$ cat config.mk
export PLATFORM = ihp-sg13g2
export DESIGN_NAME = sync_fifo_ctrl
export DESIGN_NICKNAME = d
export VERILOG_FILES = /design/src/rtl/sync_fifo_ctrl.sv
export SDC_FILE = /design/constraint.sdc
export NUM_CORES = 1
export LEC_CHECK = 0
export ABC_AREA = 1
export BUFFER_PORTS_ARGS = -buffer_cell sg13g2_buf_4
export CAP_MARGIN = 20
export CORE_ASPECT_RATIO = 0.75
export CORE_MARGIN = 17
export CORE_UTILIZATION = 45
export CTS_CLUSTER_DIAMETER = 150
export DETAILED_ROUTE_END_ITERATION = 16
export PLACE_DENSITY_LB_ADDON = 0.3
export SLEW_MARGIN = 0
export SYNTH_ARGS = -nofsm -noshare
export SYNTH_HDL_FRONTEND = slang
export SYNTH_SLANG_ARGS = --single-unit
$ cat constraint.sdc
create_clock -name clk -period 1.3 [get_ports clk]
set_input_delay 0.13 -clock clk [delete_from_list [all_inputs] [get_ports clk]]
set_output_delay 0.13 -clock clk [all_outputs]
set_load 0.005 [all_outputs]
$ cat src/rtl/sync_fifo_ctrl.sv
// Single-clock FIFO with programmable almost-full/empty levels, occupancy count and sticky error flags.
// Define SYNC_FIFO_FWFT_EN for first-word-fall-through read data; otherwise r_data is registered.
module sync_fifo_ctrl #(
    parameter int DATA_SIZE = 8,
    parameter int ADDR_SIZE = 6,
    parameter int AF_LEVEL  = 60,
    parameter int AE_LEVEL  = 4
) (
    input  logic                 clk,
    input  logic                 rst_n,
    input  logic                 clr,
    input  logic                 w_en,
    input  logic [DATA_SIZE-1:0] w_data,
    input  logic                 r_en,
    output logic [DATA_SIZE-1:0] r_data,
    output logic                 full,
    output logic                 empty,
    output logic                 almost_full,
    output logic                 almost_empty,
    output logic [ADDR_SIZE:0]   count,
    output logic                 overflow,
    output logic                 underflow
);

    localparam int DEPTH = 2 ** ADDR_SIZE;
    localparam logic [ADDR_SIZE:0] DEPTH_C = DEPTH[ADDR_SIZE:0];
    localparam logic [ADDR_SIZE:0] AF_C    = AF_LEVEL[ADDR_SIZE:0];
    localparam logic [ADDR_SIZE:0] AE_C    = AE_LEVEL[ADDR_SIZE:0];

    logic [DATA_SIZE-1:0] mem [DEPTH];
    logic [ADDR_SIZE:0]   wptr;
    logic [ADDR_SIZE:0]   rptr;
    logic [ADDR_SIZE:0]   count_nxt;
    logic                 wr_ok;
    logic                 rd_ok;

    // Flags decode the registered count, so acceptance always sees pre-edge state.
    assign full         = (count == DEPTH_C);
    assign empty        = (count == '0);
    assign almost_full  = (count >= AF_C);
    assign almost_empty = (count <= AE_C);

    assign wr_ok = w_en & ~full & ~clr;
    assign rd_ok = r_en & ~empty & ~clr;

    always_comb begin
        count_nxt = count;
        case ({wr_ok, rd_ok})
            2'b10:   count_nxt = count + 1'b1;
            2'b01:   count_nxt = count - 1'b1;
            default: count_nxt = count;
        endcase
    end

    always_ff @(posedge clk) begin
        if (wr_ok) begin
            mem[wptr[ADDR_SIZE-1:0]] <= w_data;
        end
    end

    always_ff @(posedge clk or negedge rst_n) begin
        if (!rst_n) begin
            wptr      <= '0;
            rptr      <= '0;
            count     <= '0;
            overflow  <= 1'b0;
            underflow <= 1'b0;
        end else if (clr) begin
            wptr      <= '0;
            rptr      <= '0;
            count     <= '0;
            overflow  <= 1'b0;
            underflow <= 1'b0;
        end else begin
            if (wr_ok) wptr <= wptr + 1'b1;
            if (rd_ok) rptr <= rptr + 1'b1;
            count <= count_nxt;
            if (w_en && full)  overflow  <= 1'b1;
            if (r_en && empty) underflow <= 1'b1;
        end
    end

`ifdef SYNC_FIFO_FWFT_EN
    assign r_data = mem[rptr[ADDR_SIZE-1:0]];
`else
    always_ff @(posedge clk or negedge rst_n) begin
        if (!rst_n) begin
            r_data <= '0;
        end else if (rd_ok) begin
            r_data <= mem[rptr[ADDR_SIZE-1:0]];
        end
    end
`endif

endmodule

$ cat ihp-sg13g2_excerpts/config.mk
# From ihp-sg13g2/config.mk (excerpt)
# The design's config.mk overrides what is set with ?=.
export DONT_USE_CELLS += \
sg13g2_lgcp_1 \
sg13g2_sighold \
sg13g2_slgcp_1 \
sg13g2_dfrbp_2
export CORE_MARGIN ?= 17.5
export PLACE_DENSITY ?= 0.65
export MIN_ROUTING_LAYER    ?= Metal2
export MAX_ROUTING_LAYER    ?= Metal5
$ cat ihp-sg13g2_excerpts/tech.lef
# From ihp-sg13g2/lef/sg13g2_tech.lef (excerpt)
LAYER Metal1
  TYPE ROUTING ;
  DIRECTION HORIZONTAL ;
  PITCH 0.42 ;
  WIDTH 0.16 ;
END Metal1
LAYER Metal2
  TYPE ROUTING ;
  DIRECTION VERTICAL ;
  PITCH 0.48 ;
  WIDTH 0.20 ;
END Metal2
LAYER Metal3
  TYPE ROUTING ;
  DIRECTION HORIZONTAL ;
  PITCH 0.42 ;
  WIDTH 0.20 ;
END Metal3
LAYER Metal4
  TYPE ROUTING ;
  DIRECTION VERTICAL ;
  PITCH 0.48 ;
  WIDTH 0.20 ;
END Metal4
LAYER Metal5
  TYPE ROUTING ;
  DIRECTION HORIZONTAL ;
  PITCH 0.42 ;
  WIDTH 0.20 ;
END Metal5
# From ihp-sg13g2/lef/sg13g2_stdcell.lef (excerpt)
SITE CoreSite
  CLASS CORE ;
  SIZE 0.48 BY 3.78 ;
END CoreSite
$ cat ihp-sg13g2_excerpts/setRC.tcl
# From ihp-sg13g2/setRC.tcl (excerpt)
# Resistance in kohm and capacitance in pF, per um of wire. Final timing uses extracted values instead.
set_layer_rc -layer Metal2 -resistance 2.53519E-03 -capacitance 1.69121E-04
set_layer_rc -layer Metal3 -resistance 1.54329E-03 -capacitance 1.82832E-04
set_layer_rc -layer Metal4 -resistance 6.31424E-04 -capacitance 1.66454E-04
set_layer_rc -layer Metal5 -resistance 6.84051E-04 -capacitance 8.57431E-05
set_wire_rc -signal -resistance 2.07259E-03 -capacitance 1.73072E-04
set_wire_rc -clock -resistance 2.48603E-03 -capacitance 1.44812E-04
$ cat ihp-sg13g2_excerpts/cells.lib
/* Excerpt of the cell library that the flow read, with its values unchanged. Cells: for some kinds
   of gate, the type with the most total area after synthesis of run 1. Some cells of the worst
   setup path after synthesis of run 1 are included. Delay tables are given for some arcs of that
   path, cut to the rows and columns near its slews and loads. Of an arc's conditions, only those
   that set its delay on the path are kept. Further tables are examples, with their first few index
   points only. Everything else is left out. */
/* ihp-sg13g2/lib/sg13g2_stdcell_typ_1p20V_25C.lib */
library (sg13g2_stdcell_typ_1p20V_25C) {
  delay_model : table_lookup;
  capacitive_load_unit (1,pf);
  leakage_power_unit : "1pW";
  time_unit : "1ns";
  voltage_unit : "1V";
  nom_temperature : 25;
  nom_voltage : 1.2;
  operating_conditions (sg13g2_stdcell_typ_1p20V_25C) {
    process : 1;
    temperature : 25;
    voltage : 1.2;
  }
  lu_table_template (TIMING_DELAY_7x7ds1) {
    variable_1 : input_net_transition;
    variable_2 : total_output_net_capacitance;
  }
  power_lut_template (passive_POWER_7x1ds1) {
    variable_1 : input_transition_time;
  }
  cell (sg13g2_buf_8) {
    area : 23.5872;
    cell_leakage_power : 692.69;
    pin (X) {
      direction : "output";
      function : "A";
      timing () {
        related_pin : "A";
        timing_sense : positive_unate;
        timing_type : combinational;
        cell_fall (TIMING_DELAY_7x7ds1) {
          index_1 ("0.0186, 0.0966, 0.174");
          index_2 ("0.001, 0.1872");
          values ( \
            "0.0630408, 0.128584", \
            "0.100198, 0.166951", \
            "0.124937, 0.193854" \
          );
        }
      }
    }
    pin (A) {
      direction : "input";
      capacitance : 0.00856578;
      rise_capacitance : 0.00870885;
      fall_capacitance : 0.00842272;
    }
  }
  cell (sg13g2_dfrbpq_1) {
    area : 48.9888;
    cell_leakage_power : 510.516;
    pin (Q) {
      direction : "output";
      function : "IQ";
      timing () {
        related_pin : "CLK";
        timing_sense : non_unate;
        timing_type : rising_edge;
        cell_fall (TIMING_DELAY_7x7ds1) {
          index_1 ("0.0186, 0.0966, 0.174");
          index_2 ("0.001, 0.0234");
          values ( \
            "0.154285, 0.209118", \
            "0.191894, 0.246853", \
            "0.217177, 0.272107" \
          );
        }
      }
    }
    pin (CLK) {
      direction : "input";
      capacitance : 0.00276968;
      rise_capacitance : 0.00296935;
      fall_capacitance : 0.00253673;
      internal_power () {
        rise_power (passive_POWER_7x1ds1) {
          index_1 ("0.0186, 0.0966, 0.174");
          values ( \
            "0.0110468, 0.0106605, 0.0106869" \
          );
        }
      }
    }
    pin (D) {
      direction : "input";
      capacitance : 0.00141962;
      rise_capacitance : 0.00140953;
      fall_capacitance : 0.00142972;
    }
    pin (RESET_B) {
      direction : "input";
      capacitance : 0.00508666;
      rise_capacitance : 0.00509659;
      fall_capacitance : 0.00507838;
    }
    ff (IQ,IQN) {
      clear : "RESET_B'";
      clocked_on : "CLK";
      next_state : "D";
    }
  }
  cell (sg13g2_inv_1) {
    area : 5.4432;
    pin (Y) {
      direction : "output";
      function : "!(A)";
      timing () {
        related_pin : "A";
        timing_sense : negative_unate;
        timing_type : combinational;
        cell_fall (TIMING_DELAY_7x7ds1) {
          index_1 ("0.0186, 0.0966, 0.174");
          index_2 ("0.001, 0.0234, 0.039");
          values ( \
            "0.0198838, 0.0721482, 0.106608", \
            "0.0396842, 0.11785, 0.155482", \
            "0.0504068, 0.151895, 0.196172" \
          );
        }
      }
    }
    pin (A) {
      direction : "input";
      capacitance : 0.00286745;
      rise_capacitance : 0.0029192;
      fall_capacitance : 0.00281571;
    }
  }
  cell (sg13g2_nand2_1) {
    area : 7.2576;
    cell_leakage_power : 81.2456;
    pin (Y) {
      direction : "output";
      function : "!(A*B)";
    }
    pin (A) {
      direction : "input";
      capacitance : 0.00288593;
      rise_capacitance : 0.00292764;
      fall_capacitance : 0.00284422;
    }
    pin (B) {
      direction : "input";
      capacitance : 0.00297812;
      rise_capacitance : 0.00309603;
      fall_capacitance : 0.0028602;
    }
  }
  cell (sg13g2_nand2_2) {
    area : 10.8864;
    pin (Y) {
      direction : "output";
      function : "!(A*B)";
      timing () {
        related_pin : "A";
        timing_sense : negative_unate;
        timing_type : combinational;
        cell_fall (TIMING_DELAY_7x7ds1) {
          index_1 ("0.0186, 0.0966, 0.174");
          index_2 ("0.001, 0.0468");
          values ( \
            "0.027759, 0.128487", \
            "0.0486642, 0.169885", \
            "0.0604594, 0.205843" \
          );
        }
      }
    }
    pin (A) {
      direction : "input";
      capacitance : 0.00559162;
      rise_capacitance : 0.00568422;
      fall_capacitance : 0.00549903;
    }
    pin (B) {
      direction : "input";
      capacitance : 0.00571313;
      rise_capacitance : 0.00595231;
      fall_capacitance : 0.00547395;
    }
  }
  cell (sg13g2_nor3_2) {
    area : 16.3296;
    pin (Y) {
      direction : "output";
      function : "!(A+B+C)";
      timing () {
        related_pin : "A";
        timing_sense : negative_unate;
        timing_type : combinational;
        cell_rise (TIMING_DELAY_7x7ds1) {
          index_1 ("0.0186, 0.0966");
          index_2 ("0.001, 0.0468");
          values ( \
            "0.0698204, 0.274513", \
            "0.0948904, 0.301871" \
          );
        }
      }
    }
    pin (A) {
      direction : "input";
      capacitance : 0.00575969;
      rise_capacitance : 0.00569391;
      fall_capacitance : 0.00582547;
    }
    pin (B) {
      direction : "input";
      capacitance : 0.0057518;
      rise_capacitance : 0.00575015;
      fall_capacitance : 0.00575344;
    }
    pin (C) {
      direction : "input";
      capacitance : 0.00557185;
      rise_capacitance : 0.00574315;
      fall_capacitance : 0.00540054;
    }
  }
  cell (sg13g2_o21ai_1) {
    area : 9.072;
    cell_leakage_power : 126.64;
    pin (Y) {
      direction : "output";
      function : "!((A1+A2)*B1)";
      timing () {
        related_pin : "B1";
        timing_sense : negative_unate;
        timing_type : combinational;
        when : "(!A1 * A2)";
        cell_rise (TIMING_DELAY_7x7ds1) {
          index_1 ("0.0186, 0.0966");
          index_2 ("0.001, 0.0234");
          values ( \
            "0.0262113, 0.103863", \
            "0.049992, 0.147256" \
          );
        }
      }
    }
    pin (A1) {
      direction : "input";
      capacitance : 0.00337155;
      rise_capacitance : 0.00346418;
      fall_capacitance : 0.00327892;
    }
    pin (A2) {
      direction : "input";
      capacitance : 0.0033406;
      rise_capacitance : 0.00352754;
      fall_capacitance : 0.00315366;
    }
    pin (B1) {
      direction : "input";
      capacitance : 0.00320963;
      rise_capacitance : 0.00329962;
      fall_capacitance : 0.00311964;
    }
  }
  cell (sg13g2_xnor2_1) {
    area : 14.5152;
    pin (Y) {
      direction : "output";
      function : "!(A^B)";
      timing () {
        related_pin : "B";
        timing_sense : non_unate;
        timing_type : combinational;
        cell_rise (TIMING_DELAY_7x7ds1) {
          index_1 ("0.0186, 0.0966, 0.174");
          index_2 ("0.001, 0.0234");
          values ( \
            "0.04714, 0.18021", \
            "0.0754391, 0.216223", \
            "0.0931871, 0.250497" \
          );
        }
      }
    }
    pin (A) {
      direction : "input";
      capacitance : 0.00562179;
      rise_capacitance : 0.00565498;
      fall_capacitance : 0.0055886;
    }
    pin (B) {
      direction : "input";
      capacitance : 0.00508831;
      rise_capacitance : 0.00510961;
      fall_capacitance : 0.00506701;
    }
  }
}
; Word level (Yosys, flattened, before mapping)
; Memories as Yosys holds them, arrays and structs flattened. A register that Yosys moved wholly into a read port is not among the register bits.
; Cells that the tools add are included.
[op_classes]
n_mux = 12
n_reduce_logical = 9
n_div = 0
shift = 0
n_mul = 0
n_lt_le_gt_ge = 2
n_addsub = 4
n_bitwise = 7
n_eq_ne = 3
[op_table]
columns = op, n
row1 = $mux 7, 5
row2 = $add 7x1->7 const B, 3
row3 = $pmux 7 s2, 1
row4 = $reduce_bool 2->1, 4
row5 = $eq 7x7->1 const B, 1
row6 = $ge 7x6->1 const B, 1
row7 = $le 7x3->1 const B, 1
row8 = $logic_not 7->1, 1
row9 = $sub 7x1->7 const B, 1
row10 = $mux 1, 6
row11 = $and 1x1->1, 4
row12 = $not 1->1, 3
row13 = $reduce_bool 3->1, 1
row14 = $eq 2x1->1 const B, 1
row15 = $eq 2x2->1 const B, 1
row16 = $logic_and 1x1->1, 2
row17 = $logic_not 1->1, 1
[word_totals]
ram_bits = 512
wordCells = 43
output_inout_bits = 21
latchBits = 0
register_bits = 23
mem_count = 1
input_bits = 13
romBits = 0
[mem_list]
columns = name, words, width, read_ports, rd_ports_with_merged_regs, write_ports, line
row1 = mem, 64, 8, 1, 1, 1, 30  ; logic [DATA_SIZE-1:0] mem [DEPTH];

; Logic depth before layout (Yosys ltp)
; Gate-level depths: netlist of run 1.
[logic_depth]
ltp_word = 7
mapped_depth = 17

; Worst setup path before layout of run 1
; Ideal clock, no wire load.
[synth_path]
path_kind = register to register
from = reg count[3]
to = reg count[4]
n_path_buf = 2
setup_slack_ps = -173
arrival_ps = 1355
setup_time_ps = 118
period_less_slack_ps = 1473
stages_incl_launch_ff = 17
cell_sequence = dfrbpq_1 buf_8 nor2_2 inv_1 nor2_2 nand2_2 nand2_2 nand3_1 buf_8 xnor2_1 inv_2 nor3_2 inv_2 o21ai_1 nor2_2 nand3b_1 nand2_2
[synth_via]
elab_chain_cells = 7
elab_cells_between_ends = 15
classes_between = add/sub (2) / eq/ne (3) / mux (2) / bitwise (6) / reduce/logical (2)
[synth_lines]
columns = item, line
row1 = from (decl), 20  ; output logic [ADDR_SIZE:0] count,
row2 = from (signal assigned), 77  ; count <= count_nxt;
row3 = $eq 7x7->1 or $logic_not 7->1 (tied branches), "38, 39"
row4 = "$not 1->1, on equally long branches", "43, 44"
row5 = "$and 1x1->1, on equally long branches (2 in series)", "43, 44"
row6 = $eq 2x1->1 or $eq 2x2->1 (tied branches), 48  ; case ({wr_ok, rd_ok})
row7 = $pmux 7 s2, 48
row8 = $mux 7, 68  ; end else if (clr) begin
; Several ways; a longest one is shown, not always the timed one.
; A chain may end at the register's enable or synchronous reset.

; Worst setup path after layout of run 1
[layout_path]
from = reg rptr[0]
to = reg rptr[2]
[layout_via]
elab_chain_cells = 3
[layout_lines]
columns = item, line
row1 = from (decl), 32  ; logic [ADDR_SIZE:0] rptr;
row2 = from (signal assigned), 76  ; if (rd_ok) rptr <= rptr + 1'b1;
row3 = $add 7x1->7, 76
row4 = $mux 7, 76
row5 = $mux 7, 68
; Every way passes these cells. The select of a mux whose other input is x is not followed.

; Use of the excerpt's cells after synthesis of run 1
[synth_cell_usage]
columns = cell, n, area_um2
row1 = dfrbpq_1, 541, 26502.9
row2 = o21ai_1, 560, 5080.3
row3 = nand2_1, 687, 4986.0
row4 = buf_8, 57, 1344.5
row5 = inv_1, 46, 250.4
row6 = nand2_2, 11, 119.8
row7 = xnor2_1, 3, 43.5
row8 = nor3_2, 2, 32.7
row9 = other types (21), 1069, 9874.4
row10 = all cells, 2976, 48234.5

; Slew, load and delay along the worst setup path after synthesis of run 1
; Ideal clock, no wire load.
[synth_path_start]
path_kind = register to register
launch_clk_at_ns = 0.0000
[synth_arcs]
columns = cell, pins, edge_in_out, in_slew_ns, fanout, load_pF, cell_delay_ns, out_arrival_ns
row1 = dfrbpq_1, CLK -> Q, rise -> fall, 0.0000, 2, 0.0134, 0.1757, 0.1757
row2 = buf_8, A -> X, fall -> fall, 0.0501, 5, 0.0206, 0.0850, 0.2607
row3 = nor2_2, A -> Y, fall -> rise, 0.0244, 3, 0.0121, 0.0744, 0.3351
row4 = inv_1, A -> Y, rise -> fall, 0.0683, 1, 0.0055, 0.0462, 0.3813
row5 = nor2_2, B -> Y, fall -> rise, 0.0325, 2, 0.0088, 0.0593, 0.4405
row6 = nand2_2, A -> Y, rise -> fall, 0.0562, 1, 0.0055, 0.0487, 0.4892
row7 = nand2_2, A -> Y, fall -> rise, 0.0400, 5, 0.0175, 0.0518, 0.5410
row8 = nand3_1, A -> Y, rise -> fall, 0.0487, 1, 0.0084, 0.1004, 0.6414
row9 = buf_8, A -> X, fall -> fall, 0.0966, 9, 0.0460, 0.1164, 0.7578
row10 = xnor2_1, B -> Y, fall -> rise, 0.0349, 4, 0.0150, 0.1369, 0.8947
row11 = inv_2, A -> Y, rise -> fall, 0.1530, 1, 0.0058, 0.0513, 0.9460
row12 = nor3_2, A -> Y, fall -> rise, 0.0365, 3, 0.0117, 0.1235, 1.0694
row13 = inv_2, A -> Y, rise -> fall, 0.1152, 1, 0.0031, 0.0404, 1.1099
row14 = o21ai_1, B1 -> Y, fall -> rise, 0.0271, 2, 0.0087, 0.0562, 1.1661
row15 = nor2_2, B -> Y, rise -> fall, 0.1225, 1, 0.0022, 0.0448, 1.2109
row16 = nand3b_1, A_N -> Y, fall -> fall, 0.0310, 1, 0.0055, 0.1088, 1.3197
row17 = nand2_2, A -> Y, fall -> rise, 0.0799, 1, 0.0014, 0.0358, 1.3555
[synth_path_end]
arrival_ns = 1.3555
required_time_ns = 1.1824
setup_slack_ns = -0.1731

==> results.py, run 1 <==
metrics = {
    "critical_path": {
        "worst_path_most_repeated_cell": "buf_1",
        "required_ps": 1490,
        "worst_ep_arrival_time_ps": 1730,
        "crit_family": "buffers and inverters",
        "worstSetupEndpointType": "flop",
        "crit_chain": "nand2_2, buf_1, buf_1, buf_1, buf_1, buf_1, buf_1, buf_1, buf_1, buf_1, buf_1, buf_1, buf_1, nand2_1, nand3_1, o21ai_1",
        "crit_fanout": 5,
        "max_stage_delay_ps": 240,
        "worst-path-buf-inv": 12,
        "crit_type": "flop to flop",
        "cp_slowest_cell": "dfrbpq_2",
        "crit_path_start_kind": "flop",
    },
    "placed_design": {
        "finalWeightedCongestion": 0.4709,
        "pre_cts_slack_ps": -321.3,
        "hpwl_microns": 82300,
        "port_buffers": 33,
    },
    "grt": {
        "grt_usage_pct": 10.73,
        "first_global_vias": 23180,
        "overflow": 0,
        "grt_max_degree": 17,
        "grt_antenna_before_repair": 0,
        "grt_pass1_wl_microns": 165100,
    },
    "synthesis": {
        "yosys-top-cells-area": "dfrbpq_1 (55%), o21ai_1 (11%), nand2_1 (10%)",
        "ys_types": 29,
        "avgSynthCellArea_sq_um": 16.21,
        "synth_top_area_share_pct": 54.95,
        "muxShareOfSynthArea_pct": 0,
        "yosysTopAreaCell": "dfrbpq_1",
        "synth-compound-area-share_pct": 13.75,
        "netlist_area_sq_um": 48240,
        "yosysWarnings": 1,
        "synth-simple-area-share_pct": 22.87,
        "synthXorXnorAreaFrac_pct": 0.09028,
        "synth_comb_area_leader": "simple AND/OR/NAND/NOR gates",
        "syn_inst": 2976,
        "ys_seq_area_share_pct": 54.95,
        "ys_seq_elements": 541,
    },
    "power": {
        "power_frac_seq_pct": 47.7,
        "switching_power_mw": 11.16,
        "switching_share_pct": 22.28,
        "clkPwrFrac_pct": 32.3,
        "ir_drop_v": 0.03498,
        "power_leakage_nw": 3090,
        "power.density_nw_per_um2": 779.7,
        "intPower_mw": 38.94,
        "p_comb_share_pct": 20.0,
    },
    "routing": {
        "via_per_inst": 5.749,
        "ant_nets": 0,
        "drcViolationCount": 0,
        "drt-pass1-iter-count": 5,
        "vias": 22930,
        "wire_per_inst_microns": 28.07,
        "initialDrtViolationCount": 1311,
        "wl_microns": 112000,
    },
    "clock_network": {
        "cts_buffer_depth": 3,
        "cts.clk_slew.worst_paths_ps": 20,
        "cts_tree": "built",
        "clock_latency_ps": 330,
        "htreeDepth": 4,
        "cts_num_sinks": 541,
        "numCtsBuffers": 85,
        "clk_root_buffer_cell": "buf_16",
    },
    "floorplanning": {
        "num_rows": 74,
        "die-width_microns": 412.1,
        "coreArea_sq_um": 105700,
        "die_y_microns": 317.5,
        "taps": 0,
        "io_pins": 34,
        "die_area_sq_um": 130800,
        "start_util_pct": 45.65,
    },
    "sta": {
        "fmax_mhz": 646.7,
        "relSlewSlack_pct": 86.23,
        "fin_crit_ps": 1546,
        "slew_violations": 0,
        "hold_slack_ps": 120.7,
        "worst_slack_ps": -246.4,
        "rsz0062_at_grt": "true",
        "skew_ps": 7.132,
        "tightest_slew_ps": 345.3,
        "final_hold_viol_count": 0,
        "post-route-period-util_pct": 119.0,
        "drv_fanout": 1,
        "setup-violations-final": 529,
    },
    "layout": {
        "final_cell_mix": "o21ai_1 (560), dfrbpq_1 (535), tiehi (512)",
        "final_common_cell": "o21ai_1",
        "drive_gt1_share_pct": 20.16,
        "fillers": 5332,
        "antennaDiodeCount": 0,
        "fin_util_pct": 60.81,
        "syn_to_final_growth_pct": 33.22,
        "layout.nets": 3991,
    },
    "job": {
        "maxCapViolCount": 0,
    },
    "status": {
        "violations": "max-fanout violations, negative setup slack",
        "status": "complete, but fails checks",
    },
    "hold_path": {
        "min_path_type": "input pin to flop",
    },
}
final cells by class:
cell class              instances  area, sq um  area share, %
clock buffers                  98         4424          6.884
multi-input cells            2071        18490          28.77
repair buffers                716        10800          16.81
tie cells                     512         3716          5.783
inverters                      51        321.1         0.4998
flip-flops and latches        541        26510          41.26
power by group through the flow:
stage	Sequential (mW)	Combinational, mW	Clock, mW
2_1_floorplan	23.8	4.54	0
3_3_place_gp	24.0	8.70	0
3_5_place_dp	24.0	8.76	0
4_1_cts	23.9	9.58	16.3
5_1_grt	23.9	10.9	16.9
6_report	23.9	10.0	16.2
through the flow:
step	TNS (ps)	cell area, sq um	power [mW]	cells
2_1_floorplan	-6176	52570	28.39	3487
3_3_place_gp	-35490	56430	32.72	3786
3_5_place_dp	-49080	56430	32.77	3786
4_1_cts	-46880	62830	49.69	3952
5_1_grt	-116730	64260	51.68	3989
6_report	-51940	64260	50.11	3989
cells in the mapped netlist, drive strengths merged:
cell,count
nand2,698
o21ai,560
dfrbpq,541
nand3,345
buf,312
nand2b,230
a21oi,103
inv,51
nor2,49
a22oi,36
a221oi,13
and2,13
nor3,13
nand3b,3
xnor2,3
a21o,2
nor2b,2
nand4,1
tiehi,1
metal layers:
metal,share of wire [%],vias to the layer above,routed length [microns],track usage [%]
Metal1,-,11870,-,-
Metal2,48,10500,54180,23.77
Metal3,48,560,54070,19.36
Metal4,3.3,9,3719,0.1369
Metal5,0.022,-,25,0
registers in the layout, summed over array words and instances (netlist names):
signal,cells
mem,512
r_data,8
count,7
rptr,6
wptr,6
overflow,1
underflow,1
cell families (layout without fill, tap and decap cells):
group	Yosys count	in the layout
and+or+nand+nor	1354	1354
AOI/OAI and AO/OA	714	714
DFF	541	541
buffers and inverters	363	865
xor gates and xnor gates	3	3
other	1	512
worst paths after layout:
| path | start | end | slack (ps) | depth (start not counted) |
|---|---|---|---|---|
| min in group asynchronous | rst_n | rptr[1]$_DFFE_PN0P_ | 410 | 2 |
| setup reg to reg | rptr[0]$_DFFE_PN0P_ | rptr[2]$_DFFE_PN0P_ | -250 | 16 |
| hold / removal | w_data[7] | mem[23][7]$_DFFE_PP_ | 120 | 4 |
| hold reg to reg | mem[21][5]$_DFFE_PP_ | mem[21][5]$_DFFE_PP_ | 280 | 2 |
| max in group asynchronous | rst_n | count[0]$_DFFE_PN0P_ | 620 | 3 |
| setup / recovery | rptr[0]$_DFFE_PN0P_ | rptr[2]$_DFFE_PN0P_ | -250 | 16 |
repair_timing:
action	4_1_cts	5_1_grt
setup endpoints to repair	531	540
setup buffers	69	49
hold buffers	4	0
gates resized for setup	210	179
endpoints found under the hold margin	4	0
pin swaps	65	41
worst reg2reg max path, delay by kind of cell (launching register included):
family	cells	stage delay [ps]
AOI/OAI and AO/OA	1	60
DFF	1	240
buffers and inverters	12	870
and+or+nand+nor	3	240
(Power assumes the default switching activity.)
==> run 2: changes to the inputs <==
- ABC_AREA: 1 -> unset
==> results.py, run 2 <==
metrics = {
    "placed_design": {
        "port_buffers": 33,
        "finalWeightedCongestion": 0.4931,
        "dp_cells": 2610,
        "dpl-instance-area_sq_um": 53710,
        "hpwl_microns": 72860,
        "pre_cts_slack_ps": -397.7,
    },
    "sta": {
        "tightest_slew_ps": 310.4,
        "fmax_mhz": 683.0,
        "setup-violations-final": 533,
        "hold_slack_ps": 53.08,
        "final_hold_viol_count": 0,
        "rsz0062_at_grt": "true",
        "relSlewSlack_pct": 87.62,
        "skew_ps": 8.133,
        "drv_fanout": 1,
        "slew_violations": 0,
        "post-route-period-util_pct": 112.6,
        "worst_slack_ps": -164.1,
        "fin_crit_ps": 1464,
        "fin_setup_tns_ps": -43550,
    },
    "floorplanning": {
        "num_rows": 74,
        "start_util_pct": 45.78,
        "io_pins": 34,
        "coreArea_sq_um": 105800,
        "die-width_microns": 412.8,
        "taps": 0,
        "die_y_microns": 318.1,
        "die_area_sq_um": 131300,
    },
    "layout": {
        "fillers": 5158,
        "fin_cells": 2783,
        "antennaDiodeCount": 0,
        "drive_gt1_share_pct": 18.40,
        "largest_reg_flops": 512,
        "final_common_cell": "mux2_1",
        "layout.nets": 2785,
        "fin_util_pct": 56.83,
        "multi_input_area_sq_um": 18560,
        "regArea_sq_um": 26520,
        "final_cell_mix": "mux2_1 (555), dfrbpq_1 (531), tiehi (512)",
        "stdcell_area_sq_um": 60120,
        "syn_to_final_growth_pct": 24.13,
    },
    "routing": {
        "via_per_inst": 5.978,
        "wl_metal3_microns": 48000,
        "drt-pass1-iter-count": 5,
        "wire_per_inst_microns": 34.97,
        "wl_microns": 97330,
        "routedLengthmetal2_microns": 47320,
        "vias": 16640,
        "metal4_length_microns": 1960,
        "initialDrtViolationCount": 752,
        "drcViolationCount": 0,
        "ant_nets": 0,
    },
    "critical_path": {
        "worst_ep_arrival_time_ps": 1670,
        "required_ps": 1500,
        "crit_type": "flop to flop",
        "crit_chain": "buf_8, buf_16, buf_1, inv_2, buf_4, and3_1, nor4_2, a22oi_1, a21oi_2, a21oi_2",
        "ff2ff_path_depth": 10,
        "max_stage_delay_ps": 200,
        "reg2reg_from": "rptr[0]$_DFFE_PN0P_",
        "cp_slowest_cell": "dfrbpq_2",
        "worstSetupEndpointType": "flop",
        "crit_fanout": 7,
        "crit_path_start_kind": "flop",
        "crit_start": "rptr[0]$_DFFE_PN0P_",
        "worst_path_most_repeated_cell": "a21oi_2",
        "r2r_setup_slack_ps": -160,
    },
    "power": {
        "ir_drop_v": 0.01393,
        "report.power.total_mw": 47.49,
        "power_leakage_nw": 3351,
        "power.density_nw_per_um2": 789.8,
    },
    "clock_network": {
        "numCtsBuffers": 85,
        "htreeDepth": 4,
        "cts_tree": "built",
        "clk_root_buffer_cell": "buf_16",
        "cts_buffer_depth": 3,
        "clock_latency_ps": 330,
        "cts.clk_slew.worst_paths_ps": 30,
        "cts_num_sinks": 541,
    },
    "synthesis": {
        "yosys-top-cells-area": "dfrbpq_1 (55%), mux2_1 (21%), mux4_1 (7.0%)",
        "ys_top_cells_by_count": "mux2_1 (558), dfrbpq_1 (541), mux4_1 (89)",
        "avgSynthCellArea_sq_um": 25.23,
        "synth_top_area_share_pct": 54.72,
        "netlist_area_sq_um": 48440,
        "yosysTopAreaCell": "dfrbpq_1",
        "ys_seq_area_share_pct": 54.72,
        "ys_types": 45,
        "synthFlopType": "dfrbpq_1",
        "yosysMostFrequentCell": "mux2_1",
        "syn_inst": 1920,
        "yosysWarnings": 1,
        "ys_seq_elements": 541,
    },
    "grt": {
        "grt_usage_pct": 9.525,
        "grt_antenna_before_repair": 0,
        "grt_max_degree": 17,
        "overflow": 0,
        "first_global_vias": 18250,
        "grt_pass1_wl_microns": 144400,
    },
    "hold_path": {
        "holdCritStartpoint": "w_data[0]",
        "min_path_type": "input pin to flop",
        "whs_path_depth": 2,
    },
    "job": {
        "maxCapViolCount": 0,
    },
    "status": {
        "violations": "max-fanout violations, negative setup slack",
        "status": "complete, but fails checks",
    },
}
## run 2: cell count changes after synthesis, moves of 15 or more
cell and delta:
nor2_2 +16, nand2_1 -663, buf_4 -41, nand2b_1 -162
nor2b_1 +15, buf_1 -84, mux4_1 +89, o21ai_1 -490
inv_1 -31, buf_8 +22, nand3_1 -322, a21oi_1 -72
mux2_1 +558
## run 2: final timing paths
| path | to |
|---|---|
| setup / recovery | r_data[2]$_DFFE_PN0P_ |
| hold / removal | mem[44][0]$_DFFE_PP_ |
| setup reg to reg | r_data[2]$_DFFE_PN0P_ |
| hold reg to reg | underflow$_DFFE_PN0P_ |
| max in group asynchronous | r_data[2]$_DFFE_PN0P_ |
| min in group asynchronous | count[1]$_DFFE_PN0P_ |
## run 2: area by class of cell
cell class	instances	area share, %
sequential	541	44.11
timing repair buffer	482	11.32
inverter	16	0.1599
clock buffer	98	7.357
tie	512	6.180
multi-input combinational	1134	30.87
## run 2: worst max-delay path: cells and delay by family (launching register included)
family | cells | cell delay, ps
AOI/OAI and AO/OA | 3 | 330
buffers and inverters | 5 | 500
and+or+nand+nor | 2 | 300
DFF | 1 | 200
## run 2: timing repair
item                                    in CTS  in global routing
endpoints found under the hold margin        5                  0
pin swaps                                   73                 47
gates resized for setup                    112                 29
setup buffers                               63                 15
hold buffers                                 3                  0
endpoints found under the setup margin     379                534
## run 2: layer usage
metal,up-vias,global-route usage [%],part of all wire [%]
Metal5,-,0,0.053
Metal4,10,0.2096,2.0
Metal3,289,17.34,49
Metal2,7736,20.84,49
Metal1,8602,-,-
## run 2: power by group
group | switching (mW) | total [mW] | internal [mW]
combinational | 3.14 | 7.62 | 4.48
clock | 5.24 | 16.1 | 10.9
sequential | 0.299 | 23.7 | 23.4
total | 8.68 | 47.5 | 38.8
## run 2: logic make-up (layout without fill, tap and decap cells)
family	after synthesis	after routing	share of synthesized area, %
simple gates	304	304	6.102
other cells	1	512	0.01498
flops	541	541	54.72
mux	648	648	27.95
compound gates	170	170	3.589
buf+inv	244	596	7.271
xor+xnor	12	12	0.3596
==> run 3: changes to the inputs <==
- HOLD_SLACK_MARGIN: unset -> 0.06
==> results.py, run 3 (synthesized netlist as in run 2, its figures left out) <==
metrics = {
    "sta": {
        "relSlewSlack_pct": 87.78,
        "post-route-period-util_pct": 114.2,
        "skew_ps": 9.518,
        "final_hold_viol_count": 0,
        "rsz0062_at_grt": "true",
        "fin_setup_tns_ps": -52100,
        "slew_violations": 0,
        "fmax_mhz": 673.3,
        "tightest_slew_ps": 306.4,
        "worst_slack_ps": -185.2,
        "fin_crit_ps": 1485,
        "drv_fanout": 1,
        "setup-violations-final": 533,
    },
    "grt": {
        "first_global_vias": 18290,
        "grt_antenna_before_repair": 0,
        "use_metal4_pct": 0.2096,
        "use_metal3_pct": 17.35,
        "overflow": 0,
        "grt_max_degree": 17,
        "metal2_usage_pct": 20.84,
        "grt_most_used_layer": "Metal2",
        "grt_pass1_wl_microns": 144500,
        "grt_usage_pct": 9.530,
    },
    "critical_path": {
        "required_ps": 1510,
        "crit_type": "flop to flop",
        "worst_ep_arrival_time_ps": 1690,
        "max_stage_delay_ps": 210,
        "crit_path_start_kind": "flop",
        "crit_fanout": 7,
        "ff2ff_path_depth": 10,
        "worstSetupEndpointType": "flop",
        "regToRegEndpoint": "r_data[2]$_DFFE_PN0P_",
        "worst_path_most_repeated_cell": "a21oi_2",
        "reg2reg_from": "rptr[0]$_DFFE_PN0P_",
        "cp_slowest_cell": "nor4_2",
        "worst-path-buf-inv": 5,
        "r2r_setup_slack_ps": -190,
        "crit_family": "buffers and inverters",
        "crit_chain": "buf_8, buf_16, buf_1, inv_2, buf_4, and3_1, nor4_2, a22oi_1, a21oi_2, a21oi_2",
    },
    "routing": {
        "drt-pass1-iter-count": 5,
        "vias": 16620,
        "drcViolationCount": 0,
        "wl_microns": 97440,
        "initialDrtViolationCount": 791,
        "wire_per_inst_microns": 34.94,
        "ant_nets": 0,
        "via_per_inst": 5.960,
    },
    "layout": {
        "final_common_cell": "mux2_1",
        "stdcell_area_sq_um": 60220,
        "antennaDiodeCount": 0,
        "drive_gt1_share_pct": 18.36,
        "final_cell_mix": "mux2_1 (555), dfrbpq_1 (531), tiehi (512)",
        "fin_cells": 2789,
        "layout.nets": 2791,
        "syn_to_final_growth_pct": 24.33,
        "largest_reg_flops": 512,
        "fillers": 5153,
    },
    "floorplanning": {
        "num_rows": 74,
        "coreArea_sq_um": 105800,
        "die_y_microns": 318.1,
        "io_pins": 34,
        "taps": 0,
        "start_util_pct": 45.78,
        "die_area_sq_um": 131300,
        "die-width_microns": 412.8,
    },
    "hold_path": {
        "whs_path_depth": 2,
        "whs_endpoint": "mem[39][1]$_DFFE_PP_",
        "holdCritStartpoint": "w_data[1]",
        "min_path_type": "input pin to flop",
    },
    "clock_network": {
        "numCtsBuffers": 85,
        "cts_num_sinks": 541,
        "clock_latency_ps": 330,
        "clk_root_buffer_cell": "buf_16",
        "htreeDepth": 4,
        "cts_buffer_depth": 3,
        "cts_tree": "built",
        "cts.clk_slew.worst_paths_ps": 30,
    },
    "power": {
        "ir_drop_v": 0.01393,
        "clkPwrFrac_pct": 34.0,
        "p_comb_share_pct": 16.1,
        "switching_share_pct": 18.28,
        "power_leakage_nw": 3347,
        "switching_power_mw": 8.683,
        "intPower_mw": 38.81,
        "power.density_nw_per_um2": 788.7,
        "power_frac_seq_pct": 50.0,
        "report.power.total_mw": 47.50,
    },
    "placed_design": {
        "finalWeightedCongestion": 0.4931,
        "pre_cts_slack_ps": -397.7,
        "hpwl_microns": 72860,
        "dpl-instance-area_sq_um": 53710,
        "port_buffers": 33,
        "dp_cells": 2610,
    },
    "job": {
        "maxCapViolCount": 0,
    },
    "status": {
        "violations": "max-fanout violations, negative setup slack",
        "status": "complete, but fails checks",
    },
}
[run 3: cell types whose count changed in the layout (fill, tap and decap cells not counted), sizes merged]
cell         delta
dlygate4sd3     +6
[run 3: timing repair]
action | 4_1_cts | 5_1_grt
pin swaps | 73 | 47
setup buffers | 63 | 15
hold buffers | 9 | 0
resized for setup | 112 | 29
endpoints found under the setup margin | 379 | 534
endpoints found under the hold margin | 27 | 0
[run 3: layout make-up]
cell class	instances	area (sq um)	share of cell area, %
timing repair buffer	488	6902	11.46
multi-input combinational	1134	18560	30.82
tie	512	3716	6.170
sequential	541	26520	44.04
inverter	16	96.16	0.1597
clock buffer	98	4424	7.345
[run 3: worst max path at each step]
stage                                  endpoint  cells after the start            startpoint  slack, ps
final                     r_data[2]$_DFFE_PN0P_                     10   rptr[0]$_DFFE_PN0P_       -190
after CTS                 r_data[0]$_DFFE_PN0P_                      9   rptr[0]$_DFFE_PN0P_       -120
after global placement    r_data[1]$_DFFE_PN0P_                      9   rptr[0]$_DFFE_PN0P_       -370
after floorplan            count[6]$_DFFE_PN0P_                      9  count[3]$_DFFE_PN0P_       -160
after detailed placement  r_data[1]$_DFFE_PN0P_                      9   rptr[0]$_DFFE_PN0P_       -400
after global routing      r_data[2]$_DFFE_PN0P_                      9   rptr[0]$_DFFE_PN0P_       -220
[run 3: power groups by stage]
stage                     clock network (mW)  logic, mW  registers [mW]
after floorplan                            0       4.69            23.8
after global placement                     0       6.54            23.9
after detailed placement                   0       6.59            23.9
after CTS                               16.2       7.37            23.7
after global routing                    16.8       8.11            23.8
final                                   16.1       7.63            23.7
[run 3: through the flow]
stage                     hold slack (ps)  util, %
after floorplan                     227.0        -
after global placement              280.6    50.76
after detailed placement            281.6    50.76
after CTS                           78.41    56.65
after global routing                91.75    56.92
final                               114.8    56.92
[run 3: per-layer routing]
layer   wire length, microns  up-vias
Metal5                    70        -
Metal2                 47380     7736
Metal1                     -     8611
Metal3                 48070      267
Metal4                  1921        9
